[src/rtl/baccarat_pkg.sv]
// Shared baccarat card definitions: widths, rank constants and the rank-to-value mapping.
package baccarat_pkg;

  localparam int unsigned CARD_W    = 4;
  localparam int unsigned NUM_RANKS = 13;
  localparam int unsigned RANK_ACE  = 1;
  localparam int unsigned RANK_KING = 13;

  typedef logic [CARD_W-1:0] card_t;

  // Ranks 1..9 count face value; 10/J/Q/K and the empty slot (0) count zero.
  function automatic card_t card_value(card_t card);
    if ((card >= card_t'(1)) && (card <= card_t'(9))) begin
      return card;
    end
    return '0;
  endfunction

endpackage

[src/rtl/score_hand.sv]
// Three-card baccarat hand score: sum of card values modulo 10, purely combinational.
module score_hand
  import baccarat_pkg::*;
(
  input  card_t card_a_i,
  input  card_t card_b_i,
  input  card_t card_c_i,
  output card_t score_o
);

  logic [4:0] sum;
  logic [4:0] mod10;

  always_comb begin
    sum = 5'(card_value(card_a_i)) + 5'(card_value(card_b_i)) + 5'(card_value(card_c_i));
    // Sum never exceeds 27, so at most two subtractions of ten are needed.
    if (sum >= 5'd20) begin
      mod10 = sum - 5'd20;
    end else if (sum >= 5'd10) begin
      mod10 = sum - 5'd10;
    end else begin
      mod10 = sum;
    end
    score_o = card_t'(mod10);
  end

endmodule

[src/rtl/card_datapath.sv]
// Baccarat deal datapath: rank generator, six card registers, deal counter and hand scores.
// Optional CARD_INJECT_EN adds inject_en/inject_card to force the captured card value.
module card_datapath
  import baccarat_pkg::*;
#(
  parameter int unsigned SEED = 1
) (
  input  logic              slow_clock,
  input  logic              resetb,
  input  logic              load_pcard1,
  input  logic              load_pcard2,
  input  logic              load_pcard3,
  input  logic              load_dcard1,
  input  logic              load_dcard2,
  input  logic              load_dcard3,
`ifdef CARD_INJECT_EN
  input  logic              inject_en,
  input  logic [CARD_W-1:0] inject_card,
`endif
  output logic [CARD_W-1:0] pcard1,
  output logic [CARD_W-1:0] pcard2,
  output logic [CARD_W-1:0] pcard3,
  output logic [CARD_W-1:0] dcard1,
  output logic [CARD_W-1:0] dcard2,
  output logic [CARD_W-1:0] dcard3,
  output logic [CARD_W-1:0] pcard3_val,
  output logic [CARD_W-1:0] pscore,
  output logic [CARD_W-1:0] dscore,
  output logic [2:0]        cards_dealt
);

  card_t      gen_q, gen_d;
  card_t      card_src;
  card_t      pcard1_q, pcard2_q, pcard3_q;
  card_t      dcard1_q, dcard2_q, dcard3_q;
  logic [2:0] cards_dealt_q, cards_dealt_d;
  logic       any_load;

  always_comb begin
    if (gen_q == card_t'(NUM_RANKS)) begin
      gen_d = card_t'(RANK_ACE);
    end else begin
      gen_d = gen_q + card_t'(1);
    end
  end

`ifdef CARD_INJECT_EN
  assign card_src = inject_en ? inject_card : gen_q;
`else
  assign card_src = gen_q;
`endif

  assign any_load = load_pcard1 | load_pcard2 | load_pcard3 |
                    load_dcard1 | load_dcard2 | load_dcard3;

  // One count per load edge regardless of how many registers it writes.
  always_comb begin
    cards_dealt_d = cards_dealt_q;
    if (any_load && (cards_dealt_q != 3'd6)) begin
      cards_dealt_d = cards_dealt_q + 3'd1;
    end
  end

  always_ff @(posedge slow_clock or negedge resetb) begin
    if (!resetb) begin
      gen_q         <= card_t'(SEED);
      cards_dealt_q <= 3'd0;
    end else begin
      gen_q         <= gen_d;
      cards_dealt_q <= cards_dealt_d;
    end
  end

  always_ff @(posedge slow_clock or negedge resetb) begin
    if (!resetb) begin
      pcard1_q <= '0;
      pcard2_q <= '0;
      pcard3_q <= '0;
      dcard1_q <= '0;
      dcard2_q <= '0;
      dcard3_q <= '0;
    end else begin
      if (load_pcard1) pcard1_q <= card_src;
      if (load_pcard2) pcard2_q <= card_src;
      if (load_pcard3) pcard3_q <= card_src;
      if (load_dcard1) dcard1_q <= card_src;
      if (load_dcard2) dcard2_q <= card_src;
      if (load_dcard3) dcard3_q <= card_src;
    end
  end

  score_hand u_player_score (
    .card_a_i (pcard1_q),
    .card_b_i (pcard2_q),
    .card_c_i (pcard3_q),
    .score_o  (pscore)
  );

  score_hand u_dealer_score (
    .card_a_i (dcard1_q),
    .card_b_i (dcard2_q),
    .card_c_i (dcard3_q),
    .score_o  (dscore)
  );

  assign pcard1      = pcard1_q;
  assign pcard2      = pcard2_q;
  assign pcard3      = pcard3_q;
  assign dcard1      = dcard1_q;
  assign dcard2      = dcard2_q;
  assign dcard3      = dcard3_q;
  assign pcard3_val  = card_value(pcard3_q);
  assign cards_dealt = cards_dealt_q;

endmodule

[config.mk]
export PLATFORM = asap7
export DESIGN_NAME = card_datapath
export DESIGN_NICKNAME = d
export VERILOG_FILES = /design/src/rtl/baccarat_pkg.sv /design/src/rtl/score_hand.sv /design/src/rtl/card_datapath.sv
export SDC_FILE = /design/constraint.sdc
export NUM_CORES = 1
export LEC_CHECK = 0
export BUFFER_PORTS_ARGS = -buffer_cell BUFx2_ASAP7_75t_R
export CORE_MARGIN = 1.5
export CORE_UTILIZATION = 61
export CORNER = TC
export DETAILED_ROUTE_END_ITERATION = 16
export GPL_TIMING_DRIVEN = 0
export PLACE_DENSITY = 0.87
export SKIP_LAST_GASP = 1
export SYNTH_ARGS = -nofsm -noshare
export SYNTH_HDL_FRONTEND = slang
export SYNTH_HIERARCHICAL = 1
export SYNTH_MINIMUM_KEEP_SIZE = 0
export SYNTH_SLANG_ARGS = --single-unit
[constraint.sdc]
# times in ps, capacitances in fF
create_clock -name slow_clock -period 1200 [get_ports slow_clock]
set_input_delay 0 -clock slow_clock [delete_from_list [all_inputs] [get_ports slow_clock]]
set_output_delay 0 -clock slow_clock [all_outputs]
set_load 5 [all_outputs]
==> results.py, run 1 <==
metrics = {
    "outcome": {
        "outcome": "completed",
    },
    "floorplanning": {
        "die_width_um": 10.2,
        "initial_core_utilization": 0.631,
        "area_of_the_die_um2": 105,
        "top_ports": 47,
        "rows": 26,
        "core-area_um2": 50.8,
        "die_h_um": 10.2,
    },
    "worst_setup_path": {
        "r2r_setup_slack_ps": 1009,
        "critical_path.endpoint_type": "primary output",
        "worst-endpoint-arrival_ps": 549,
        "rr_worst_depth": 3,
        "cp.buffers_inverters": 5,
        "cp_num_cells": 12,
        "timing.critical_path.cells": "INVx1 -> INVx1 -> AND2x2 -> FAx1 -> OR2x2 -> INVx1 -> FAx1 -> INVx1 -> OR3x1 -> AO32x1 -> OR3x1 -> BUFx2",
        "cp_slowest_stage_delay_ps": 75,
        "crit_path_required_time_ps": 1200,
        "critical_path.slowest_cell": "FAx1",
        "r2r_start": "card_src[0]$_DFF_PN1_",
        "setup.worst_path.class": "flop to primary output",
        "timing.critical_path.max_delay_family": "adder cells",
        "critPathMostFrequentCell": "INVx1",
        "timing.rr.end": "dcard3[0]$_DFFE_PN0P_",
        "startpoint_type": "flop",
        "critical_path_peak_fanout": 5,
    },
    "grt": {
        "first_global_vias": 2174,
        "grtUsagem2": 0.152,
        "globalRouteOverflowTotal": 0,
        "groute.layer.m3.usage": 0.154,
        "globalRoute.busiestLayer": "M3",
        "grt_start_max_net_pins": 31,
        "grt_util_m4": 0.0265,
        "grt_first_pass_wirelength_um": 966,
        "gr-usage-all-layers": 0.0719,
    },
    "clock_network": {
        "numCtsBuffers": 5,
        "cts_resized": 0,
        "htree_levels": 2,
        "cts_tree": "built",
        "cts-root-buf": "BUFx2",
        "cts_buffer_depth": 2,
        "clk_pin_slew_worst_paths_ps": 36,
        "worst_skew_pair.late_latency_ps": 53,
        "clkSinkCount": 31,
        "cts_setup_buffers": 0,
    },
    "logic_synthesis": {
        "synthesis.instances": 254,
        "postSynthAreaPerCell_um2": 0.126,
        "yosys_register_bits": 31,
        "cell_area_after_technology_mapping_um2": 32.1,
        "synth-warning-count": 34,
        "synth.lib_cells_used.distinct": 26,
        "synth_sequential_area_ratio": 0.367,
    },
    "drt": {
        "post-route-drc-count": 0,
        "route.vias.total": 2335,
        "post_drt_wl_per_cell_um": 1.41,
        "viasPerCell": 5.81,
        "postRouteAntennaNets": 0,
        "first_pass_iters": 2,
        "routed_wire_length_um": 565,
        "drt_iter0_markers": 35,
    },
    "power_and_ir_drop": {
        "ir_drop_mv": 0.593,
        "power_density_nw_per_um2": 2130,
        "total_leakage_power_nw": 30.4,
    },
    "timing": {
        "finalSetupViolations": 0,
        "post_route_skew_ps": 5.86,
        "max_freq_ghz": 1.82,
        "post-route-min-period_ps": 549,
        "setup_slack_ps": 651,
        "rsz0062_at_grt": "false",
        "tns_ps": 0,
        "max_slew_margin": 0.587,
        "worst_slew_pin_slew_ps": 132,
        "final-hold-violation-count": 0,
        "final_min_period_over_clock_period": 0.458,
        "slew_violations": 0,
    },
    "place": {
        "numPortBuffers": 40,
        "place_worst_setup_slack_ps": 715,
        "detailedPlacementHpwl_um": 455,
        "routabilityCongestion": 0.536,
    },
    "worst_hold_path": {
        "min_to": "cards_dealt[0]$_DFFE_PN0P_",
        "min_path_type": "primary input to flop",
        "holdPathStages": 5,
        "hp-start": "load_pcard2",
    },
    "final_layout": {
        "nets": 367,
        "diodes": 0,
        "syn_to_final_growth_pct": 24.3,
        "drive_above_1_share": 0.414,
        "fill_cells": 289,
    },
    "flow_run": {
        "number_of_violations_of_the_max_capacitance_limit": 0,
    },
}
[per-stage QoR]
stage	cell area, um^2	utilization	std cells	hold WS, ps	total power [mW]
after floorplan	33.4	-	284	-26.7	0.0578
after global placement	37.8	0.744	376	28.3	0.0648
after detailed placement	37.8	0.744	376	28.3	0.0652
after CTS	39.9	0.785	402	4.91	0.0853
after global routing	39.9	0.785	402	4.61	0.0879
final	39.9	0.785	402	4.71	0.0851
[cell families (layout without fill, tap and decap cells)]
logic type,after synthesis,in the layout,share of synthesized area
and+or+nand+nor,89,89,0.247
buffers and inverters,61,127,0.0996
AOI/OAI and AO/OA,50,50,0.161
DFF,31,31,0.367
adders and majority gates,12,12,0.0719
xor gates and xnor gates,10,10,0.0528
other,1,31,0.00136
[sequential cells by signal, indices dropped and copies added, names as in the netlist]
| signal | flops |
|---|---|
| dcard3 | 4 |
| cards_dealt | 3 |
| pcard2 | 4 |
| pcard1 | 4 |
| card_src | 4 |
| dcard2 | 4 |
| pcard3 | 4 |
| dcard1 | 4 |
[cell usage in the layout, fill, tap and decap left out, types with 3 or more instances in the layout]
| cell type | Yosys | routed |
|---|---|---|
| FAx1 | 10 | 10 |
| INVx1 | 51 | 51 |
| OA21x2 | 36 | 36 |
| XNOR2x2 | 4 | 4 |
| OR2x2 | 7 | 7 |
| TIEHIx1 | 1 | 31 |
| AND2x2 | 19 | 19 |
| AO21x1 | 5 | 5 |
| AND3x1 | 7 | 7 |
| BUFx6f | 3 | 3 |
| XOR2x1 | 4 | 4 |
| OAI21x1 | 4 | 4 |
| DFFASRHQNx1 | 31 | 31 |
| OR3x1 | 8 | 8 |
| NAND2x1 | 33 | 33 |
| NOR2x1 | 10 | 10 |
| BUFx2 | 6 | 69 |
[power by group]
part	switching, mW	internal (mW)	leakage [nW]
Sequential	0.000502	0.0256	5.69
Clock	0.0114	0.00851	0.853
Combinational	0.0234	0.0156	23.8
[routing by layer]
metal	up-vias	part of all wire	routed length, um
M4	34	0.087	49
M2	1255	0.36	204
M6	0	0	0
M7	-	0	0
M3	135	0.52	293
M5	0	0.030	17
M1	911	-	-
[worst max-delay path by stage]
stage / slack, ps / from / endpoint
CTS: 652 / pcard3[3]$_DFFE_PN0P_ / pscore[1]
detailed placement: 715 / pcard3[3]$_DFFE_PN0P_ / pscore[1]
global placement: 719 / pcard3[3]$_DFFE_PN0P_ / pscore[1]
floorplan: 726 / pcard3[3]$_DFFE_PN0P_ / pscore[1]
global route: 629 / pcard3[3]$_DFFE_PN0P_ / pscore[1]
finish: 651 / pcard3[3]$_DFFE_PN0P_ / pscore[1]
[cell type report]
type / count / area [um^2] / area share
plain buffers: 10 / 0.962 / 0.0241
flip-flops and latches: 31 / 11.8 / 0.295
multi-input cells: 161 / 17.1 / 0.428
clock inverters: 2 / 0.175 / 0.00439
tie cells: 31 / 1.36 / 0.0340
inverters: 51 / 2.23 / 0.0560
repair buffers: 58 / 4.23 / 0.106
well taps: 52 / 1.52 / 0.0380
clock buffers: 6 / 0.569 / 0.0143
[tightest hold or removal path: cells and delay by family]
family | cells | cell delay [ps]
AOI/OAI and AO/OA | 1 | 20
and+or+nand+nor | 2 | 29
buffers and inverters | 2 | 29
[cell usage after synthesis, drive strengths merged]
master | instances | area share
BUF | 10 | 0.030
NOR2 | 10 | 0.027
OR2 | 7 | 0.019
MAJ | 2 | 0.0082
AO21 | 5 | 0.014
AND3 | 7 | 0.019
TIEHI | 1 | 0.0014
NAND2 | 33 | 0.090
AO32 | 2 | 0.0073
OR3 | 8 | 0.022
OR4 | 2 | 0.0064
XNOR2 | 6 | 0.031
OA211 | 1 | 0.0036
INV | 51 | 0.070
AOI21 | 2 | 0.0073
NOR3 | 1 | 0.0050
XOR2 | 4 | 0.022
OAI21 | 4 | 0.015
DFFASRHQN | 31 | 0.37
FA | 10 | 0.064
OA21 | 36 | 0.11
AND4 | 2 | 0.0064
AND2 | 19 | 0.052
[timing repair]
action | in CTS | in global routing
hold buffers | 18 | 0
endpoints found under the setup margin | 0 | 0
endpoints found under the hold margin | 57 | 0
(Power assumes the default switching activity.)
==> run 2, diff against run 1 <==
CORE_UTILIZATION = 56   (was 61)
PLACE_DENSITY = 0.81   (was 0.87)
clock period = 530 ps   (was 1200 ps; I/O delays follow)
==> run 2 against run 1 <==
Register-to-register slack lost 670 ps. Combinational power grew 130%. First-iteration DRC count up 66%. Die area up 6.3%. Design area grew 1.2%. Largest cell class unchanged.
==> results.py, run 2 (synthesized netlist as in run 1, its figures left out) <==
metrics = {
    "outcome": {
        "outcome": "completed",
    },
    "floorplanning": {
        "die_h_um": 10.6,
        "initial_core_utilization": 0.586,
        "top_ports": 47,
        "die_width_um": 10.6,
        "rows": 27,
        "core-area_um2": 54.7,
        "area_of_the_die_um2": 112,
    },
    "final_layout": {
        "final_cell_area_um2": 40.4,
        "drive_above_1_share": 0.425,
        "layout_commonest_cell": "BUFx2",
        "utilization": 0.738,
        "fin_cells": 409,
        "fill_cells": 301,
        "syn_to_final_growth_pct": 25.9,
        "multi_input_combinational_cell_area_um2": 17.1,
        "nets": 372,
        "sequential_standard_cell_area_um2": 11.8,
        "diodes": 0,
        "mostFrequentLayoutCells": "70 x BUFx2, 50 x INVx1, 36 x OA21x2, 33 x NAND2x1",
    },
    "worst_setup_path": {
        "critPathMostFrequentCell": "INVx1",
        "setup.worst_path.class": "flop to primary output",
        "timing.critical_path.max_delay_family": "adder cells",
        "critical_path_peak_fanout": 4,
        "cp_slowest_stage_delay_ps": 69,
        "critical_path.slowest_cell": "FAx1",
        "cp.buffers_inverters": 5,
        "r2r_start": "card_src[0]$_DFF_PN1_",
        "critical_path.endpoint_type": "primary output",
        "crit_path_required_time_ps": 530,
        "startpoint_type": "flop",
        "worst-endpoint-arrival_ps": 500,
        "timing.critical_path.cells": "INVx1 -> INVx1 -> AND2x2 -> FAx1 -> OR2x2 -> INVx1 -> FAx1 -> INVx1 -> OR3x1 -> AO32x1 -> OR3x1 -> BUFx2",
        "crit_start": "dcard3[3]$_DFFE_PN0P_",
        "r2r_setup_slack_ps": 339,
    },
    "timing": {
        "post_route_skew_ps": 5.21,
        "holdWs_ps": 6.75,
        "max_slew_margin": 0.567,
        "worst_slew_pin_slew_ps": 138,
        "final_min_period_over_clock_period": 0.944,
        "post-route-min-period_ps": 500,
        "finalSetupViolations": 0,
        "tns_ps": 0,
        "rsz0062_at_grt": "false",
        "setup_slack_ps": 29.6,
        "max_freq_ghz": 2.00,
        "slew_violations": 0,
        "final-hold-violation-count": 0,
    },
    "clock_network": {
        "cts_tree": "built",
        "cts_buffer_depth": 2,
        "cts-root-buf": "BUFx2",
        "numCtsBuffers": 5,
        "htree_levels": 2,
        "worst_skew_pair.late_latency_ps": 51,
        "clk_pin_slew_worst_paths_ps": 32,
        "clkSinkCount": 31,
    },
    "place": {
        "routabilityCongestion": 0.533,
        "dpl_cell_area_um2": 37.9,
        "numPortBuffers": 40,
        "post-place-cells": 378,
        "detailedPlacementHpwl_um": 453,
        "place_worst_setup_slack_ps": 40.7,
    },
    "drt": {
        "drt_iter0_markers": 58,
        "postRouteAntennaNets": 0,
        "route.vias.total": 2361,
        "post-route-drc-count": 0,
        "routed_wire_length_um": 572,
        "viasPerCell": 5.77,
        "first_pass_iters": 3,
        "post_drt_wl_per_cell_um": 1.40,
    },
    "grt": {
        "grt_start_max_net_pins": 31,
        "first_global_vias": 2183,
        "gr-usage-all-layers": 0.0670,
        "grt_first_pass_wirelength_um": 981,
        "globalRouteOverflowTotal": 0,
    },
    "flow_run": {
        "number_of_violations_of_the_max_capacitance_limit": 0,
    },
    "power_and_ir_drop": {
        "total_leakage_power_nw": 31.1,
        "power_density_nw_per_um2": 4800,
        "ir_drop_mv": 1.07,
        "post_layout_power_mw": 0.194,
    },
    "worst_hold_path": {
        "min_path_type": "primary input to flop",
        "hp-start": "load_pcard1",
    },
}
run 2: repair_timing:
item	4_1_cts	5_1_grt
endpoints found under the setup margin	2	1
setup buffers	2	3
pin swaps	2	2
endpoints found under the hold margin	56	0
hold buffers	18	0
resized for setup	0	1
run 2: metal layers:
layer  GRT usage  up-vias  routed length [um]
M7             0        -                   0
M6             0        0                   0
M5        0.0169        0                  20
M4        0.0254       35                  58
M3         0.143      146                 300
M2         0.139     1260                 193
M1             -      920                   -
run 2: layout make-up:
class                   instances  share of cell area
repair buffers                 63               0.116
clock inverters                 1             0.00217
plain buffers                  10              0.0238
flip-flops and latches         31               0.291
inverters                      51              0.0556
multi-input cells             161               0.423
tie cells                      31              0.0336
well taps                      54              0.0390
clock buffers                   7              0.0159
run 2: worst paths after layout:
| path | end | cells past startpoint |
|---|---|---|
| max | dscore[1] | 12 |
| min | cards_dealt[0]$_DFFE_PN0P_ | 5 |
| min in group asynchronous | card_src[0]$_DFF_PN1_ | 6 |
| max in group asynchronous | card_src[1]$_DFF_PN0_ | 6 |
| max reg2reg | dcard1[0]$_DFFE_PN0P_ | 3 |
| min reg2reg | cards_dealt[2]$_DFFE_PN0P_ | 1 |
run 2: power by group:
| part | internal [mW] | switching, mW | total, mW |
|---|---|---|---|
| sequential | 0.0579 | 0.00114 | 0.0591 |
| combinational | 0.0369 | 0.0533 | 0.0902 |
| clock | 0.0202 | 0.0244 | 0.0446 |
| total | 0.115 | 0.0788 | 0.194 |
run 2: tightest hold or removal path: cells and delay by family:
family,cells,cell delay (ps)
buffers and inverters,2,29
and+or+nand+nor,2,30
AOI/OAI and AO/OA,1,20
==> run 3, diff against run 2 <==
CORE_UTILIZATION = 35   (was 56)
PLACE_DENSITY = unset   (was 0.81)
==> run 3 against run 2 <==
Combinational power hardly changed. Core utilization shrank 29 points. Count of clock-buffer cells in the layout grew 1. Worst hold slack gained 3.3 ps. Critical endpoint unchanged. Non-clock buffer count decreased by 2. Design area increased by 0.87%. Wire length is 8.7% higher.
==> results.py, run 3 (synthesized netlist as in run 1, its figures left out) <==
metrics = {
    "clock_network": {
        "cts-root-buf": "BUFx2",
        "clkSinkCount": 31,
        "cts_tree": "built",
        "worst_skew_pair.late_latency_ps": 49,
        "htree_levels": 2,
        "numCtsBuffers": 5,
        "cts_buffer_depth": 2,
        "clk_pin_slew_worst_paths_ps": 31,
    },
    "worst_hold_path": {
        "holdPathStages": 5,
        "hp-start": "load_pcard1",
        "min_path_type": "primary input to flop",
        "min_to": "pcard1[3]$_DFFE_PN0P_",
    },
    "place": {
        "detailedPlacementHpwl_um": 486,
        "routabilityCongestion": 0.511,
        "dpl_cell_area_um2": 38.3,
        "numPortBuffers": 40,
    },
    "timing": {
        "final_min_period_over_clock_period": 0.936,
        "max_slew_margin": 0.591,
        "worst_slew_pin_slew_ps": 131,
        "finalSetupViolations": 0,
        "rsz0062_at_grt": "false",
        "post-route-min-period_ps": 496,
        "max_freq_ghz": 2.02,
        "tns_ps": 0,
        "post_route_skew_ps": 3.92,
        "final-hold-violation-count": 0,
        "holdWs_ps": 10.1,
        "slew_violations": 0,
    },
    "worst_setup_path": {
        "critical_path.endpoint_type": "primary output",
        "critical_path_peak_fanout": 4,
        "r2r_setup_slack_ps": 341,
        "timing.rr.end": "card_src[3]$_DFF_PN0_",
        "worst-endpoint-arrival_ps": 496,
        "rr_worst_depth": 4,
        "crit_path_required_time_ps": 530,
        "startpoint_type": "flop",
        "r2r_start": "card_src[3]$_DFF_PN0_",
        "setup.worst_path.class": "flop to primary output",
    },
    "floorplanning": {
        "initial_core_utilization": 0.355,
        "area_of_the_die_um2": 158,
        "top_ports": 47,
        "rows": 35,
        "die_width_um": 12.6,
        "die_h_um": 12.6,
        "core-area_um2": 90.3,
    },
    "final_layout": {
        "drive_above_1_share": 0.422,
        "nets": 370,
        "layout_commonest_cell": "BUFx2",
        "fill_cells": 526,
        "diodes": 0,
        "final_cell_area_um2": 40.7,
        "syn_to_final_growth_pct": 27.0,
        "sequential_standard_cell_area_um2": 11.8,
        "multi_input_combinational_cell_area_um2": 17.1,
        "mostFrequentLayoutCells": "70 x BUFx2, 50 x INVx1, 36 x OA21x2, 33 x NAND2x1",
    },
    "power_and_ir_drop": {
        "combinationalPowerShare": 0.459,
        "power_frac_seq": 0.302,
        "post_layout_power_mw": 0.196,
        "power.clock.fraction": 0.239,
        "p_sw_mw": 0.0774,
        "total_leakage_power_nw": 30.9,
        "power_density_nw_per_um2": 4810,
        "internal-power_mw": 0.118,
        "sw_frac_of_total": 0.396,
        "ir_drop_mv": 1.27,
    },
    "drt": {
        "m2Wirelength_um": 250,
        "m3_length_um": 305,
        "post-route-drc-count": 0,
        "post_drt_wl_per_cell_um": 1.47,
        "drt_iter0_markers": 77,
        "postRouteAntennaNets": 0,
        "viasPerCell": 5.53,
        "m4_wirelength_um": 39,
        "routed_wire_length_um": 622,
        "first_pass_iters": 2,
        "route.vias.total": 2341,
    },
    "grt": {
        "grt_start_max_net_pins": 31,
        "grt_util_m4": 0.0169,
        "globalRouteOverflowTotal": 0,
        "first_global_vias": 2212,
        "gr-usage-all-layers": 0.0499,
        "grt_first_pass_wirelength_um": 1050,
        "grtUsagem2": 0.112,
        "globalRoute.busiestLayer": "M2",
        "groute.layer.m3.usage": 0.0986,
    },
    "flow_run": {
        "number_of_violations_of_the_max_capacitance_limit": 0,
    },
    "outcome": {
        "outcome": "completed",
    },
}
==> run 3: cell types whose count changed in the layout (fill, tap and decap cells not counted) <==
cell    delta
BUFx8      +2
BUFx10     -1
INVx4      -1
BUFx3      -2
==> run 3: timing repair <==
action	CTS	global route
setup buffers	2	1
gates resized for setup	0	1
endpoints found under the hold margin	55	0
setup endpoints to repair	2	1
hold buffers	18	0
cloned	0	0
pin swaps	2	0
==> run 3: metrics by stage <==
stage	std cells	setup slack (ps)	util
after floorplan	284	56.4	-
after global placement	394	43.9	0.424
after detailed placement	394	38.9	0.424
after CTS	422	8.57	0.450
after global routing	423	5.30	0.451
final	423	34.0	0.451
==> run 3: worst max-delay path, cell delays in order (launching register included) <==
cell         delay, ps
DFFASRHQNx1         60
INVx1               23
INVx1               18
AND2x2              26
FAx1                70
OR2x2               35
INVx1               15
FAx1                51
INVx1               26
OR3x1               32
AO32x1              31
OR3x1               29
BUFx2               28
==> run 3: cell type report <==
cell class | instances | area share
repair buffers | 61 | 0.110
inverters | 51 | 0.0552
tie cells | 31 | 0.0333
clock buffers | 8 | 0.0193
plain buffers | 10 | 0.0236
well taps | 70 | 0.0501
flip-flops and latches | 31 | 0.289
multi-input cells | 161 | 0.419
==> run 3: how the worst max path moves through the flow <==
stage | depth (start not counted) | to | start
after floorplan | 11 | pscore[1] | pcard3[3]$_DFFE_PN0P_
after global placement | 12 | pscore[1] | pcard3[3]$_DFFE_PN0P_
after detailed placement | 12 | pscore[1] | pcard3[3]$_DFFE_PN0P_
after CTS | 12 | pscore[1] | pcard3[3]$_DFFE_PN0P_
after global routing | 12 | pscore[1] | pcard3[3]$_DFFE_PN0P_
final | 12 | dscore[1] | dcard1[3]$_DFFE_PN0P_
==> run 3: layer usage <==
metal	vias up	part of all wire
M6	0	0
M1	916	-
M3	100	0.49
M4	35	0.063
M7	-	0
M5	0	0.042
M2	1290	0.40
==> run 3: power by group through the flow <==
stage	clock, mW	sequential, mW	combinational (mW)
CTS	0.0473	0.0591	0.0906
floorplan	0	0.0607	0.0701
detailed placement	0	0.0608	0.0872
global placement	0	0.0608	0.0867
global route	0.0496	0.0592	0.0948
finish	0.0468	0.0591	0.0899
